--- src/rtl/mem_port_arbiter_if.sv ---
// mem_port_arbiter_if: bundles the fetch port, the data port and the shared
// memory port of mem_port_arbiter.
// The slave modport is the arbiter's view.
// The master modport is the view of the requesters plus the memory.
interface mem_port_arbiter_if #(
  parameter int ADDR_W = 32,
  parameter int DATA_W = 32
);
  // instruction-fetch requester
  logic              f_req;
  logic [ADDR_W-1:0] f_addr;
  logic              f_gnt;
  logic              f_rvalid;
  logic [DATA_W-1:0] f_rdata;

  // data-memory requester
  logic              d_req;
  logic              d_we;
  logic [ADDR_W-1:0] d_addr;
  logic [DATA_W-1:0] d_wdata;
  logic [1:0]        d_size;
  logic              d_gnt;
  logic              d_rvalid;
  logic [DATA_W-1:0] d_rdata;

  // single-port memory
  logic              m_en;
  logic              m_we;
  logic [ADDR_W-1:0] m_addr;
  logic [DATA_W-1:0] m_wdata;
  logic [1:0]        m_size;
  logic [DATA_W-1:0] m_rdata;

  modport slave (
    input  f_req, f_addr,
    output f_gnt, f_rvalid, f_rdata,
    input  d_req, d_we, d_addr, d_wdata, d_size,
    output d_gnt, d_rvalid, d_rdata,
    output m_en, m_we, m_addr, m_wdata, m_size,
    input  m_rdata
  );

  modport master (
    output f_req, f_addr,
    input  f_gnt, f_rvalid, f_rdata,
    output d_req, d_we, d_addr, d_wdata, d_size,
    input  d_gnt, d_rvalid, d_rdata,
    input  m_en, m_we, m_addr, m_wdata, m_size,
    output m_rdata
  );
endinterface

--- src/rtl/mem_port_arbiter.sv ---
// mem_port_arbiter: shares one single-port memory between instruction fetch
// and data access.
// It runs one transaction at a time with a fixed memory latency.
// Data accesses have priority over fetch.
// Optional feature macro: ARB_STARVE_GUARD_EN. When it is defined, a fetch is
// forced through after STARVE_MAX consecutive data grants issued while the
// fetch was pending.
module mem_port_arbiter #(
  parameter int ADDR_W     = 32,
  parameter int DATA_W     = 32,
  parameter int MEM_LAT    = 1,
  parameter int STARVE_MAX = 4
) (
  input logic               clock,
  input logic               reset,
  mem_port_arbiter_if.slave bus
);

  typedef enum logic [1:0] {IDLE, ISSUE, WAIT, RESP} state_t;

  localparam logic [3:0] LAT_LOAD = 4'(MEM_LAT - 1);

  if (MEM_LAT < 1 || MEM_LAT > 15 || STARVE_MAX < 1 || STARVE_MAX > 15) begin : g_bad_param
    $error("mem_port_arbiter: MEM_LAT and STARVE_MAX must lie in 1..15");
  end

  state_t            state, state_n;
  logic [3:0]        lat_cnt, lat_cnt_n;
  logic              win_data, win_data_n;
  logic              win_we, win_we_n;

  logic              m_en_q, m_en_n;
  logic              m_we_q, m_we_n;
  logic [ADDR_W-1:0] m_addr_q, m_addr_n;
  logic [DATA_W-1:0] m_wdata_q, m_wdata_n;
  logic [1:0]        m_size_q, m_size_n;
  logic              f_gnt_q, f_gnt_n;
  logic              d_gnt_q, d_gnt_n;
  logic              f_rvalid_q, f_rvalid_n;
  logic              d_rvalid_q, d_rvalid_n;
  logic [DATA_W-1:0] f_rdata_q, f_rdata_n;
  logic [DATA_W-1:0] d_rdata_q, d_rdata_n;

  logic              arb_any;
  logic              arb_data;
  logic              arb_fire;

`ifdef ARB_STARVE_GUARD_EN
  logic [3:0]        starve_cnt;

  // Pick the winner; a fetch that has waited STARVE_MAX data grants overrides data priority.
  always_comb begin
    arb_any  = bus.d_req || bus.f_req;
    arb_data = bus.d_req;
    if (bus.f_req && (starve_cnt == 4'(STARVE_MAX))) begin
      arb_data = 1'b0;
    end
    arb_fire = ((state == IDLE) || (state == RESP)) && arb_any;
  end

  // Count data grants issued while fetch is pending; any fetch grant or idle fetch clears it.
  always_ff @(posedge clock or posedge reset) begin
    if (reset) begin
      starve_cnt <= 4'd0;
    end else if (!bus.f_req) begin
      starve_cnt <= 4'd0;
    end else if (arb_fire && !arb_data) begin
      starve_cnt <= 4'd0;
    end else if (arb_fire && arb_data && (starve_cnt != 4'hF)) begin
      starve_cnt <= starve_cnt + 4'd1;
    end
  end
`else
  // Pick the winner with strict data priority.
  always_comb begin
    arb_any  = bus.d_req || bus.f_req;
    arb_data = bus.d_req;
    arb_fire = ((state == IDLE) || (state == RESP)) && arb_any;
  end
`endif

  // Next state and next registered outputs.
  // The m_* registers double as the transaction latches and are set at the arbitration edge.
  always_comb begin
    state_n    = state;
    lat_cnt_n  = lat_cnt;
    win_data_n = win_data;
    win_we_n   = win_we;
    m_en_n     = 1'b0;
    m_we_n     = 1'b0;
    m_addr_n   = m_addr_q;
    m_wdata_n  = m_wdata_q;
    m_size_n   = m_size_q;
    f_gnt_n    = 1'b0;
    d_gnt_n    = 1'b0;
    f_rvalid_n = 1'b0;
    d_rvalid_n = 1'b0;
    f_rdata_n  = f_rdata_q;
    d_rdata_n  = d_rdata_q;

    case (state)
      IDLE, RESP: begin
        if (arb_fire) begin
          state_n    = ISSUE;
          win_data_n = arb_data;
          m_en_n     = 1'b1;
          if (arb_data) begin
            win_we_n  = bus.d_we;
            m_we_n    = bus.d_we;
            m_addr_n  = bus.d_addr;
            m_wdata_n = bus.d_wdata;
            m_size_n  = bus.d_size;
            d_gnt_n   = 1'b1;
          end else begin
            win_we_n  = 1'b0;
            m_we_n    = 1'b0;
            m_addr_n  = bus.f_addr;
            m_wdata_n = '0;
            m_size_n  = 2'd2;
            f_gnt_n   = 1'b1;
          end
        end else begin
          state_n = IDLE;
        end
      end

      ISSUE: begin
        state_n   = WAIT;
        lat_cnt_n = LAT_LOAD;
      end

      WAIT: begin
        if (lat_cnt == 4'd0) begin
          state_n = RESP;
          if (win_data) begin
            d_rdata_n  = win_we ? '0 : bus.m_rdata;
            d_rvalid_n = 1'b1;
          end else begin
            f_rdata_n  = bus.m_rdata;
            f_rvalid_n = 1'b1;
          end
        end else begin
          lat_cnt_n = lat_cnt - 4'd1;
        end
      end

      default: state_n = IDLE;
    endcase
  end

  // State, latches and every output register; reset discards any in-flight transaction.
  always_ff @(posedge clock or posedge reset) begin
    if (reset) begin
      state      <= IDLE;
      lat_cnt    <= 4'd0;
      win_data   <= 1'b0;
      win_we     <= 1'b0;
      m_en_q     <= 1'b0;
      m_we_q     <= 1'b0;
      m_addr_q   <= '0;
      m_wdata_q  <= '0;
      m_size_q   <= 2'd0;
      f_gnt_q    <= 1'b0;
      d_gnt_q    <= 1'b0;
      f_rvalid_q <= 1'b0;
      d_rvalid_q <= 1'b0;
      f_rdata_q  <= '0;
      d_rdata_q  <= '0;
    end else begin
      state      <= state_n;
      lat_cnt    <= lat_cnt_n;
      win_data   <= win_data_n;
      win_we     <= win_we_n;
      m_en_q     <= m_en_n;
      m_we_q     <= m_we_n;
      m_addr_q   <= m_addr_n;
      m_wdata_q  <= m_wdata_n;
      m_size_q   <= m_size_n;
      f_gnt_q    <= f_gnt_n;
      d_gnt_q    <= d_gnt_n;
      f_rvalid_q <= f_rvalid_n;
      d_rvalid_q <= d_rvalid_n;
      f_rdata_q  <= f_rdata_n;
      d_rdata_q  <= d_rdata_n;
    end
  end

  assign bus.m_en     = m_en_q;
  assign bus.m_we     = m_we_q;
  assign bus.m_addr   = m_addr_q;
  assign bus.m_wdata  = m_wdata_q;
  assign bus.m_size   = m_size_q;
  assign bus.f_gnt    = f_gnt_q;
  assign bus.d_gnt    = d_gnt_q;
  assign bus.f_rvalid = f_rvalid_q;
  assign bus.d_rvalid = d_rvalid_q;
  assign bus.f_rdata  = f_rdata_q;
  assign bus.d_rdata  = d_rdata_q;

endmodule

--- src/flat_wrapper.sv ---
// flat-port wrapper written by rule: the top's interface ports become plain ports
module mem_port_arbiter_flat 
#(
  parameter int ADDR_W     = 32,
  parameter int DATA_W     = 32,
  parameter int MEM_LAT    = 1,
  parameter int STARVE_MAX = 4
)
  (clock, reset, bus_f_req, bus_f_addr, bus_f_gnt, bus_f_rvalid, bus_f_rdata, bus_d_req, bus_d_we, bus_d_addr, bus_d_wdata, bus_d_size, bus_d_gnt, bus_d_rvalid, bus_d_rdata, bus_m_en, bus_m_we, bus_m_addr, bus_m_wdata, bus_m_size, bus_m_rdata);
  mem_port_arbiter_if #(.ADDR_W(ADDR_W), .DATA_W(DATA_W)) bus_i ();
  input logic clock;
  input logic reset;
  input wire logic [$bits(bus_i.f_req)-1:0] bus_f_req;
  input wire logic [$bits(bus_i.f_addr)-1:0] bus_f_addr;
  output wire logic [$bits(bus_i.f_gnt)-1:0] bus_f_gnt;
  output wire logic [$bits(bus_i.f_rvalid)-1:0] bus_f_rvalid;
  output wire logic [$bits(bus_i.f_rdata)-1:0] bus_f_rdata;
  input wire logic [$bits(bus_i.d_req)-1:0] bus_d_req;
  input wire logic [$bits(bus_i.d_we)-1:0] bus_d_we;
  input wire logic [$bits(bus_i.d_addr)-1:0] bus_d_addr;
  input wire logic [$bits(bus_i.d_wdata)-1:0] bus_d_wdata;
  input wire logic [$bits(bus_i.d_size)-1:0] bus_d_size;
  output wire logic [$bits(bus_i.d_gnt)-1:0] bus_d_gnt;
  output wire logic [$bits(bus_i.d_rvalid)-1:0] bus_d_rvalid;
  output wire logic [$bits(bus_i.d_rdata)-1:0] bus_d_rdata;
  output wire logic [$bits(bus_i.m_en)-1:0] bus_m_en;
  output wire logic [$bits(bus_i.m_we)-1:0] bus_m_we;
  output wire logic [$bits(bus_i.m_addr)-1:0] bus_m_addr;
  output wire logic [$bits(bus_i.m_wdata)-1:0] bus_m_wdata;
  output wire logic [$bits(bus_i.m_size)-1:0] bus_m_size;
  input wire logic [$bits(bus_i.m_rdata)-1:0] bus_m_rdata;
  assign bus_i.f_req = bus_f_req;
  assign bus_i.f_addr = bus_f_addr;
  assign bus_f_gnt = bus_i.f_gnt;
  assign bus_f_rvalid = bus_i.f_rvalid;
  assign bus_f_rdata = bus_i.f_rdata;
  assign bus_i.d_req = bus_d_req;
  assign bus_i.d_we = bus_d_we;
  assign bus_i.d_addr = bus_d_addr;
  assign bus_i.d_wdata = bus_d_wdata;
  assign bus_i.d_size = bus_d_size;
  assign bus_d_gnt = bus_i.d_gnt;
  assign bus_d_rvalid = bus_i.d_rvalid;
  assign bus_d_rdata = bus_i.d_rdata;
  assign bus_m_en = bus_i.m_en;
  assign bus_m_we = bus_i.m_we;
  assign bus_m_addr = bus_i.m_addr;
  assign bus_m_wdata = bus_i.m_wdata;
  assign bus_m_size = bus_i.m_size;
  assign bus_i.m_rdata = bus_m_rdata;
  mem_port_arbiter #(.ADDR_W(ADDR_W), .DATA_W(DATA_W), .MEM_LAT(MEM_LAT), .STARVE_MAX(STARVE_MAX)) u_core (.clock(clock), .reset(reset), .bus(bus_i));
endmodule
--- config.mk ---
export PLATFORM = ihp-sg13g2
export DESIGN_NAME = mem_port_arbiter_flat
export DESIGN_NICKNAME = d
export VERILOG_FILES = /design/src/rtl/mem_port_arbiter_if.sv /design/src/rtl/mem_port_arbiter.sv /design/src/flat_wrapper.sv
export SDC_FILE = /design/constraint.sdc
export NUM_CORES = 1
export LEC_CHECK = 0
export ABC_AREA = 1
export CORE_MARGIN = 24
export CORE_UTILIZATION = 50
export CTS_CLUSTER_SIZE = 7
export DETAILED_ROUTE_END_ITERATION = 12
export DONT_BUFFER_PORTS = 1
export GPL_TIMING_DRIVEN = 0
export PLACE_DENSITY = 0.77
export REMOVE_ABC_BUFFERS = 1
export SLEW_MARGIN = 20
export SYNTH_ARGS = -nofsm -noshare
export SYNTH_HDL_FRONTEND = slang
export SYNTH_SLANG_ARGS = --single-unit
--- constraint.sdc ---
create_clock -name clock -period 3.68 [get_ports clock]
set_input_delay 0.184 -clock clock [delete_from_list [all_inputs] [get_ports clock]]
set_output_delay 0.184 -clock clock [all_outputs]
set_load 0.03 [all_outputs]
Word-level counts from Yosys, hierarchy flattened:

Index checks and enable logic that the tools add are counted.
Widths: inputs -> output; s select.

* bits in writable memories: 0
* memory bits (read-only): 0
* flip-flop bits (word level): 144
* memories kept: 0
* word-level logic and storage cells: 59
* input port bits: 135
* bits in latches: 0

* reductions and logical operators: 11
* add/subtract/negate cells: 1
* divide/modulo/power cells: 0
* bitwise operators: 1
* $lt $le $gt $ge: 0
* shift-type cells: 0
* multiply operators: 0
* mux-type cells: 26
* eq/ne operators: 5

Operators by type and width (number)
* $mux 32: 3
* $mux 1: 18
* $pmux 4 s2: 1
* $pmux 2 s3: 1
* $reduce_and 3->1: 2
* $eq 2x2->1 const B: 2
* $logic_not 4->1: 1
* $mux 2: 2
* $mux 4: 1
* $reduce_and 2->1: 2
* $sub 4x1->4 const B: 1
* $eq 2x1->1 const B: 1
* $logic_not 2->1: 1
* $logic_or 1x1->1: 2
* $ne 2x1->1 const B: 1
* $ne 2x2->1 const B: 1
* $reduce_bool 2->1: 1
* $reduce_or 2->1: 1
* $logic_and 1x1->1: 1
* $not 1->1: 1

Logic depth before layout (Yosys ltp):

Gate-level depths: netlist (run 1).

* depth in word-level cells: 5
* mapped depth: 9
* depth with buffers taken out: 6

Worst setup path after synthesis (run 1):

No wires, ideal clock.

* kind: reg2reg
* start: register u_core.state[1]
* end: register u_core.m_wdata_q[10], in the netlist u_core.bus.m_wdata[10]
* data arrival time: 0.758 ns
* stages on the path, launching flop included: 10
* setup slack: 2.794 ns
* period minus slack after synthesis: 0.886 ns
* required time: 3.552 ns
* setup time: 0.128 ns
* cells stage by stage: dfrbpq_1 > inv_2 > nor2_2 > nor2_2 > o21ai_1 > buf_2 > buf_16 > buf_16 > nand2_1 > o21ai_1

* word-level cells in the longest chain between the ends: 4

RTL lines
* start, declared: line mem_port_arbiter.sv:27 `state_t state, state_n;`
* start signal, assigned: line mem_port_arbiter.sv:170 `state <= state_n;`
* $eq 2x2->1 or $logic_not 2->1 (tied branches): line mem_port_arbiter.sv:78, mem_port_arbiter.sv:101
* $logic_or 1x1->1: line mem_port_arbiter.sv:78 `arb_fire = ((state == IDLE) || (state == RESP)) && arb_any;`
* $logic_and 1x1->1: line mem_port_arbiter.sv:78
* $reduce_and 2->1 (no line) (*)
* end signal, assigned: line mem_port_arbiter.sv:177 `m_wdata_q <= m_wdata_n;`
* end, declared: line mem_port_arbiter.sv:35 `logic [DATA_W-1:0] m_wdata_q, m_wdata_n;`

Every way passes the cells marked *; elsewhere a longest branch is shown, timed or not.
A chain may end at the register's enable or synchronous reset.

Worst setup path in the final report (run 1):

* start: register u_core.state[1]
* end: register u_core.m_wdata_q[20], in the netlist u_core.bus.m_wdata[20]

Same word-level chain as after synthesis.

==> run metrics, run 1 <==
initial antenna violation count 0; Post-Syn Area 11900 um^2; Simple-Gate Fraction of Synth Area between 20% and 30%; syn_area_per_cell 17.2 um^2; f_max 515 MHz; min Tclk post-route about 1.9 ns; Die ar. 41000 um^2; quantity of hold-fixing buffers added after cts 104; Die Ht around 200 um; DRC Markers 0; CP dominant cell by count buf_1; worst slew pin tran roughly 0.25 ns; leading area contributor after synthesis dfrbpq_1; Slew Limit Fails 0; Tightest Hold Check Type primary input to flip-flop; largest net degree at the start of global routing 17; period utilization between 50 and 60%; Tot GR Track Use 11.0%; final setup vio count 0; Root Buffer buf_8; compound-gate portion of the synthesized area 7.68%; maxcap violations 0; Seq/Total Area, Yosys 59.1%; placed cell area 11800 um^2; CTS Buf Count 49; Lkg Pwr 654 nW; Cell Count Post-Placement 745; wire length on Metal4 1660 um; Antenna Nets Post-Route 0; Metal3 routed wirelength 16200 um; Hold Vio Cnt, Final 0; crit path max fanout 8; Pwr Density 475 nW/um^2; die width 202 um; DR pass1 iterations 4; routed wire length 34100 um; starting density of the core 51.2%; TritonCTS clock tree built; status finished with violations; IR drop worst, VDD 6.31 mV; Slew headroom ~90%; Detail Placement HPWL 23200 um; post-route setup TNS 0 ns; Fill cells approximately 1000; Cells after Synth 694; RD Place Congestion 0.642; Clock transition at path regs approximately 0.030 ns; Synth warnings 1; crit end category flip-flop; clock skew 0.00474 ns; Routed WL per cell 37.3 um; flops & latches, synth 144; post-synth top area share between 50% and 60%; GRT overflow 0; Crit path arrival time 2.18 ns; Startpoint Class flip-flop; CTS max path bufs 3; Cell Chain, Critical Path inv_2 > nor2_2 > nor2_2 > nand2_1 > buf_1 > buf_1 > buf_1 > buf_1 > buf_1 > o21ai_1; worst endpoint required time 3.91 ns; XOR/XNOR Fraction of Synth Area less than 1%; RSZ-0062 raised after global routing no; Vias 5854; Top Ports approximately 270; share of cells above drive strength 1 slightly above 6%; largest family of logic cells by synthesized area simple AND/OR/NAND/NOR gates; Final Instance Area 15100 um^2; H-tree Lvls 5; I/O Buffers 0; ant diodes 0; CP max stage cell buf_1; DR vias/cell 6.40; clock sink total 144; Nets 1035; core area between 20000 and 25000 um^2; num rows 40; postcts setup bufs 0; Clock Latency Late Sink 0.37 ns; Layout area overhead 26.6%; failing checks max-fanout violations; Setup CP Type flip-flop to flip-flop; wl on Metal2 16300 um; vias in the first global route 5905; post-cts sizing count 0; max-fanout violation count 1; Tap Count 0; post-synthesis mux area share 0%; Max stage delay on crit path 0.26 ns; first-pass GRT wire length 49900 um; top cells by area, synth dfrbpq_1, nand2_1, o21ai_1, nand3_1, buf_16; Synth cell types 20; initial drt markers approximately 500; Finished Layout Cells 914
[kinds of logic (layout without fill, tap and decap cells)]
group	Yosys count	count (layout)
compound gates	101	101
xor+xnor	2	2
buf+inv	98	318
flops	144	144
simple gates	349	349
[power by group]
group          internal, mW  switching, mW
clock                  1.30          0.578
combinational         0.409          0.766
sequential             3.10           1.02
[path summary, 6_finish.rpt]
kind                              startpoint                endpoint  slack (ns)  cells past startpoint
min in group asynchronous              reset  u_core.bus.f_rdata[15]        0.25                      3
max reg2reg                  u_core.state[1]  u_core.bus.m_wdata[20]        1.74                     10
min                           bus_d_addr[20]   u_core.bus.m_addr[20]        0.01                      2
max                          u_core.state[1]  u_core.bus.m_wdata[20]        1.74                     10
min reg2reg                u_core.lat_cnt[3]       u_core.lat_cnt[3]        0.28                      2
max in group asynchronous              reset  u_core.bus.m_wdata[24]        2.82                      5
[worst max-delay path, delay by kind of cell (launching register included)]
kind	cells	cell delay [ns]
buffers and inverters	6	1.20
AOI/OAI and AO/OA	1	0.12
and+or+nand+nor	3	0.30
DFF	1	0.19
[per-layer routing]
| metal | track usage [%] | vias to the layer above | part of all wire, % |
|---|---|---|---|
| Metal1 | - | 2755 | - |
| Metal2 | 26.0 | 2812 | 48 |
| Metal3 | 18.1 | 282 | 47 |
| Metal4 | 0.542 | 5 | 4.9 |
| Metal5 | 0 | - | 0.11 |
[registers in the layout, indices dropped and copies added, names as in the netlist, 2 cells and up]
register            count
u_core.bus.d_rdata     32
u_core.bus.f_rdata     32
u_core.bus.m_addr      32
u_core.bus.m_size       2
u_core.bus.m_wdata     32
u_core.lat_cnt          4
u_core.state            2
[layout make-up]
class                           instances  area, um^2  share of cell area [%]
Inverter                               49         270                    1.79
Clock buffer                           49        1500                    9.96
Multi-Input combinational cell        452        3760                    24.9
Timing Repair Buffer                  204        2420                    16.1
Clock inverter                         16        87.1                   0.577
Sequential cell                       144        7050                    46.7
[placed cells by master (no fill, tap or decap)]
cell type        n
a21oi_1          2
nand3_1         68
nor2_2           4
xnor2_1          2
nor2b_1         34
buf_16          16
dfrbpq_1       144
inv_1           63
buf_8           33
dlygate4sd3_1  104
nor3_2           1
nand2b_1        35
inv_2            2
nand2_1        202
nand4_1          2
and2_1           1
o21ai_1         99
buf_1          100
nor2_1           2
[metrics by stage]
stage | worst slack [ns] | hold slack, ns | power [mW] | util, %
2_1_floorplan | 0.778 | 0.254 | 4.65 | -
5_1_grt | 1.57 | 0.00262 | 7.46 | 64.8
4_1_cts | 1.76 | 0.0000420 | 7.11 | 64.8
3_5_place_dp | 1.78 | 0.272 | 5.16 | 50.7
6_report | 1.74 | 0.0106 | 7.18 | 64.8
3_3_place_gp | -0.0587 | 0.267 | 5.09 | 47.6
[cells in the mapped netlist]
master	n
nor2_2	4
nand2_1	202
nor3_2	1
nand2b_1	35
and2_1	1
o21ai_1	99
a21oi_1	2
nor2b_1	34
buf_2	9
xnor2_1	2
buf_16	7
buf_8	9
buf_1	16
inv_1	47
dfrbpq_1	144
nand3_1	68
nor2_1	2
inv_2	2
nand4_1	2
buf_4	8
Power figures use the tool's default switching activity.
==> run 2, diff against run 1 <==
Settings changed: PLACE_DENSITY 0.77 to 0.8.
Clock period 3.68 ns to 1.6 ns, I/O delays scaled along.
==> run 2 against run 1 <==
Compared with the run above:
- the run still ends with max-fanout violations unresolved
- via count up 4.6%
- sequential power up 130%
- highest routed layer unchanged
- routed wire length up 4.9%
- fmax up 28%
- global-route usage up 0.51 points
- cell count up 3.0%
- largest cell class unchanged
- sequential share of layout area down 1.5 points
- critical path type unchanged
- clock-buffer cell count unchanged
==> run metrics, run 2 (synthesis gave the netlist of run 1 again) <==
wl on Metal2 about 17000 um; Die Ht 202 um; Critical R2R Capture u_core.bus.f_rdata[13]; worst r2r src u_core.win_data; final core occ 66.9%; PnR worst setup slack between 0.08 and 0.09 ns; sequential power share around 57%; hold slack 0.0871 ns; CP dominant cell by count buf_1; commonest non-fill, non-tap cell in the layout nand2_1; ant diodes 0; CP max stage cell dfrbpq_1; crit end category flip-flop; Die ar. 41000 um^2; clock skew 0.00781 ns; Tightest Hold Check Type primary input to flip-flop; Int Power ~11 mW; Vias 6125; TritonCTS clock tree built; failing checks max-fanout violations; Nets between 1000 and 1500; wire length on Metal4 a little over 2000 um; num rows 40; Comb power frac 17.2%; Cell Chain, Critical Path buf_1 > inv_2 > buf_1 > nand4_1 > buf_4 > buf_1 > buf_1 > nand2_1 > nand2_1; Root Buffer buf_8; Lkg Pwr 646 nW; Metal3 routed wirelength 16600 um; Antenna Nets Post-Route 0; Hold Path Sink u_core.bus.d_gnt; most frequent cells in the layout nand2_1, dfrbpq_1, dlygate4sd3_1; DR pass1 iterations 5; R2R depth 9; max-fanout violation count 1; DR vias/cell 6.51; routed wire length 35800 um; vias in the first global route between 6000 and 7000; core area roughly 23000 um^2; largest net degree at the start of global routing 17; Crit path arrival time ~1.8 ns; Psw 5.55 mW; Clock transition at path regs 0.03 ns; WP buf/inv 6; Slew Limit Fails 0; crit path max fanout 8; CTS Buf Count 49; DRC Markers 0; final setup vio count 0; Top Ports 271; Crit path max-delay family buffers and inverters; f_max 660 MHz; Tap Count 0; pre-CTS setup slack -0.126 ns; total power between 15 and 20 mW; GRT overflow 0; share of cells above drive strength 1 7.01%; IR drop worst, VDD 17.2 mV; Switching Fraction 33.2%; Setup CP Type flip-flop to flip-flop; Clock Latency Late Sink 0.37 ns; Cell Count Post-Placement 740; clock sink total 144; Detail Placement HPWL 23500 um; Clk network pwr share 25.9%; stages on the worst setup path 9; Slew headroom 87.7%; RD Place Congestion 0.634; H-tree Lvls 5; RSZ-0062 raised after global routing no; Hold Vio Cnt, Final 0; Pwr Density approximately 1100 nW/um^2; Layout area overhead 30.7%; period utilization 94.7%; Routed WL per cell 38.0 um; hold depth 3; starting density of the core 51.2%; status finished with violations; min Tclk post-route roughly 1.5 ns; maxcap violations 0; initial antenna violation count 0; Startpoint Class flip-flop; Tot GR Track Use a little under an eighth; Finished Layout Cells 941; min-delay src bus_d_req; initial drt markers 529; Max stage delay on crit path 0.23 ns; die width around 200 um; reg-to-reg setup timing slack 0.09 ns; CTS max path bufs 3; worst slew pin tran around 0.31 ns; I/O Buffers 0; worst endpoint required time 1.85 ns; first-pass GRT wire length 52100 um
## run 2: cell types whose count changed in the layout (fill, tap and decap cells not counted)
cell,delta
dlygate4sd3_1,+30
buf_2,+9
buf_4,+1
buf_1,-13
## run 2: worst register-to-register path, delay by kind of cell (launching register included)
kind | cells | stage delay (ns)
flops | 1 | 0.23
buf+inv | 6 | 0.92
simple gates | 3 | 0.25
## run 2: final cells by class
type / instances / area [um^2]
Clock inverter: 16 / 87.1
Clock buffer: 49 / 1500
Inverter: 49 / 270
Timing Repair Buffer: 231 / 2920
Fill cell: 952 / 7710
Multi-Input combinational cell: 452 / 3760
Sequential cell: 144 / 7050
## run 2: stage by stage
step	setup TNS, ns	instance area, um^2
2_1_floorplan	-259.28	11100
5_1_grt	0	15600
3_3_place_gp	-478.22	11100
3_5_place_dp	-1.36	11800
6_report	0	15600
4_1_cts	0	15600
## run 2: worst max-delay path by stage
stage / start / end / slack [ns]
after floorplan: bus_d_req / u_core.bus.m_addr[0] / -1.20
after global placement: bus_d_req / u_core.bus.m_addr[17] / -1.97
after detailed placement: u_core.win_data / u_core.bus.f_rdata[5] / -0.13
after CTS: u_core.lat_cnt[0] / u_core.bus.f_rdata[13] / 0.03
after global routing: u_core.win_data / u_core.bus.f_rdata[13] / 0.003
final: u_core.win_data / u_core.bus.f_rdata[13] / 0.09
## run 2: power groups by stage
stage	combinational, mW	sequential [mW]	clock [mW]
global placement	1.81	9.80	0
CTS	2.62	9.49	4.31
global route	3.18	9.65	4.51
finish	2.87	9.52	4.33
floorplan	1.53	9.08	0
detailed placement	2.34	9.51	0
## run 2: timing repair
| action | in CTS | in global routing |
|---|---|---|
| pin swaps | 1 | 0 |
| hold buffers | 134 | 0 |
| gates resized for setup | 1 | 8 |
| endpoints found under the hold margin | 134 | 0 |
| endpoints found under the setup margin | 23 | 29 |
| setup buffers | 2 | 0 |
## run 2: metal layers
layer	track usage (%)	vias to the layer above	share of wire, %
Metal5	0	-	0.33
Metal2	27.8	2934	48
Metal1	-	2819	-
Metal3	18.7	353	46
Metal4	0.383	19	5.7
==> run 3, diff against run 2 <==
Settings changed: CORE_MARGIN 24 to 22, PLACE_DENSITY 0.8 to 0.77.
Clock period 1.6 ns to 1.7 ns, I/O delays scaled along.
==> run 3 against run 2 <==
Compared with the run above:
- clock power shrank 6.0%
- the run still ends with max-fanout violations unresolved
- global-route usage is 0.35 points higher
- die area fell by 3.9%
- hold slack gained 0.0073 ns
- total power is 6.0% lower
- largest cell class unchanged
- sequential share of layout area fell by 0.11 points
==> run metrics, run 3 (synthesis gave the netlist of run 1 again) <==
status finished with violations; failing checks max-fanout violations; Detail Placement HPWL 23300 um; CP dominant cell by count buf_1; most frequent cells in the layout nand2_1, dfrbpq_1, dlygate4sd3_1; worst endpoint required time between 1.5 and 2 ns; Psw about 5.2 mW; max-fanout violation count 1; starting density of the core about 51%; Tot GR Track Use 11.8%; first-pass GRT wire length 50900 um; Switching Fraction between 30% and 40%; Die ar. 39400 um^2; Cell Count Post-Placement 747; Clock Latency Late Sink 0.37 ns; RD Place Congestion 0.653; share of cells above drive strength 1 7.50%; die width 198 um; clock skew 0.00535 ns; DRC Markers 0; clock sink total 144; hold depth 3; sequential power share 56.7%; Routed WL per cell 37.4 um; Layout area overhead 31.0%; I/O Buffers 0; Top Ports 271; Hold Vio Cnt, Final 0; WP buf/inv 8; Comb power frac between 15 and 20%; min Tclk post-route around 1.6 ns; largest net degree at the start of global routing 17; Tightest Hold Check Type primary input to flip-flop; RSZ-0062 raised after global routing no; Tap Count 0; GRT overflow 0; Clock transition at path regs ~0.030 ns; IR drop worst, VDD 11.5 mV; Lkg Pwr 642 nW; pre-CTS setup slack -0.173 ns; Startpoint Class primary input; maxcap violations 0; crit path max fanout 8; Nets 1068; Max stage delay on crit path between 0.4 and 0.5 ns; crit end category flip-flop; DR pass1 iterations 5; vias in the first global route 6018; Vias 6121; f_max slightly above 600 MHz; routed wire length 35400 um; H-tree Lvls 5; Cell Chain, Critical Path inv_1 > buf_1 > buf_1 > buf_2 > buf_1 > buf_1 > buf_1 > nand2b_1 > o21ai_1 > dlygate4sd3_1 > o21ai_1; worst slew pin tran ~0.28 ns; PnR worst setup slack 0.0883 ns; period utilization a little over nine tenths; num rows 40; Int Power 10.5 mW; CTS Buf Count 49; hold slack approximately 0.094 ns; commonest non-fill, non-tap cell in the layout nand2_1; TritonCTS clock tree built; post-route setup TNS 0 ns; Root Buffer buf_8; min-delay src bus_d_req; Slew Limit Fails 0; R2R depth 11; ant diodes 0; Crit path max-delay family buffers and inverters; Setup CP Type primary input to flip-flop; CP max stage cell dlygate4sd3_1; Crit path arrival time 1.84 ns; Antenna Nets Post-Route 0; DR vias/cell 6.46; Die Ht 198 um; Hold Path Sink u_core.bus.m_wdata[4]; worst r2r src u_core.state[1]; Pwr Density a little over 1000 nW/um^2; Finished Layout Cells 947; initial drt markers 535; Slew headroom 89.0%; Critical R2R Capture u_core.bus.m_wdata[23]; CTS max path bufs 3; final setup vio count 0; reg-to-reg setup timing slack ~0.13 ns; core area roughly 23000 um^2; initial antenna violation count 0; Clk network pwr share between 20% and 30%
## run 3: through the flow
step / cell area (um^2) / power (mW) / util (%)
floorplan: 11100 / 10.0 / -
global placement: 11100 / 10.9 / 47.6
detailed placement: 11800 / 11.2 / 50.8
CTS: 15600 / 15.5 / 67.0
global route: 15600 / 16.3 / 67.1
finish: 15600 / 15.7 / 67.1
## run 3: how the worst max path moves through the flow
| stage | from | end | slack, ns | cells after the start |
|---|---|---|---|---|
| 5_1_grt | u_core.win_data | u_core.bus.f_rdata[29] | 0.01 | 11 |
| 6_report | bus_d_req | u_core.bus.m_addr[20] | 0.09 | 11 |
| 4_1_cts | u_core.win_data | u_core.bus.f_rdata[29] | 0.02 | 11 |
| 3_5_place_dp | u_core.win_data | u_core.bus.f_rdata[29] | -0.17 | 10 |
| 3_3_place_gp | bus_d_req | u_core.bus.m_size[1] | -1.94 | 2 |
| 2_1_floorplan | bus_d_req | u_core.bus.m_addr[0] | -1.10 | 3 |
## run 3: routing by layer
layer   GRT usage (%)  wire [um]
Metal2           30.2      17500
Metal3           18.1      15700
Metal4          0.465       2150
Metal5              0         10
## run 3: what timing repair did
| action | CTS | global route |
|---|---|---|
| setup buffers | 2 | 0 |
| pin swaps | 1 | 0 |
| gates resized for setup | 3 | 11 |
| endpoints found under the hold margin | 134 | 0 |
| setup endpoints to repair | 13 | 51 |
| hold buffers | 133 | 0 |
## run 3: cell type report
| type | count | area (um^2) |
|---|---|---|
| timing repair buffer | 237 | 2950 |
| clock buffer | 49 | 1500 |
| fill | 968 | 7670 |
| sequential | 144 | 7050 |
| clock inverter | 16 | 87.1 |
| inverter | 49 | 270 |
| multi-input combinational | 452 | 3760 |
## run 3: worst min-delay path, stage by stage
cell and delay (ns):
nand2_1 0.08, buf_2 0.18, o21ai_1 0.08
## run 3: power groups by stage
stage | clock (mW) | combinational (mW) | sequential (mW)
global route | 4.24 | 3.02 | 9.04
global placement | 0 | 1.72 | 9.22
CTS | 4.05 | 2.51 | 8.91
floorplan | 0 | 1.47 | 8.55
finish | 4.07 | 2.74 | 8.91
detailed placement | 0 | 2.26 | 8.92
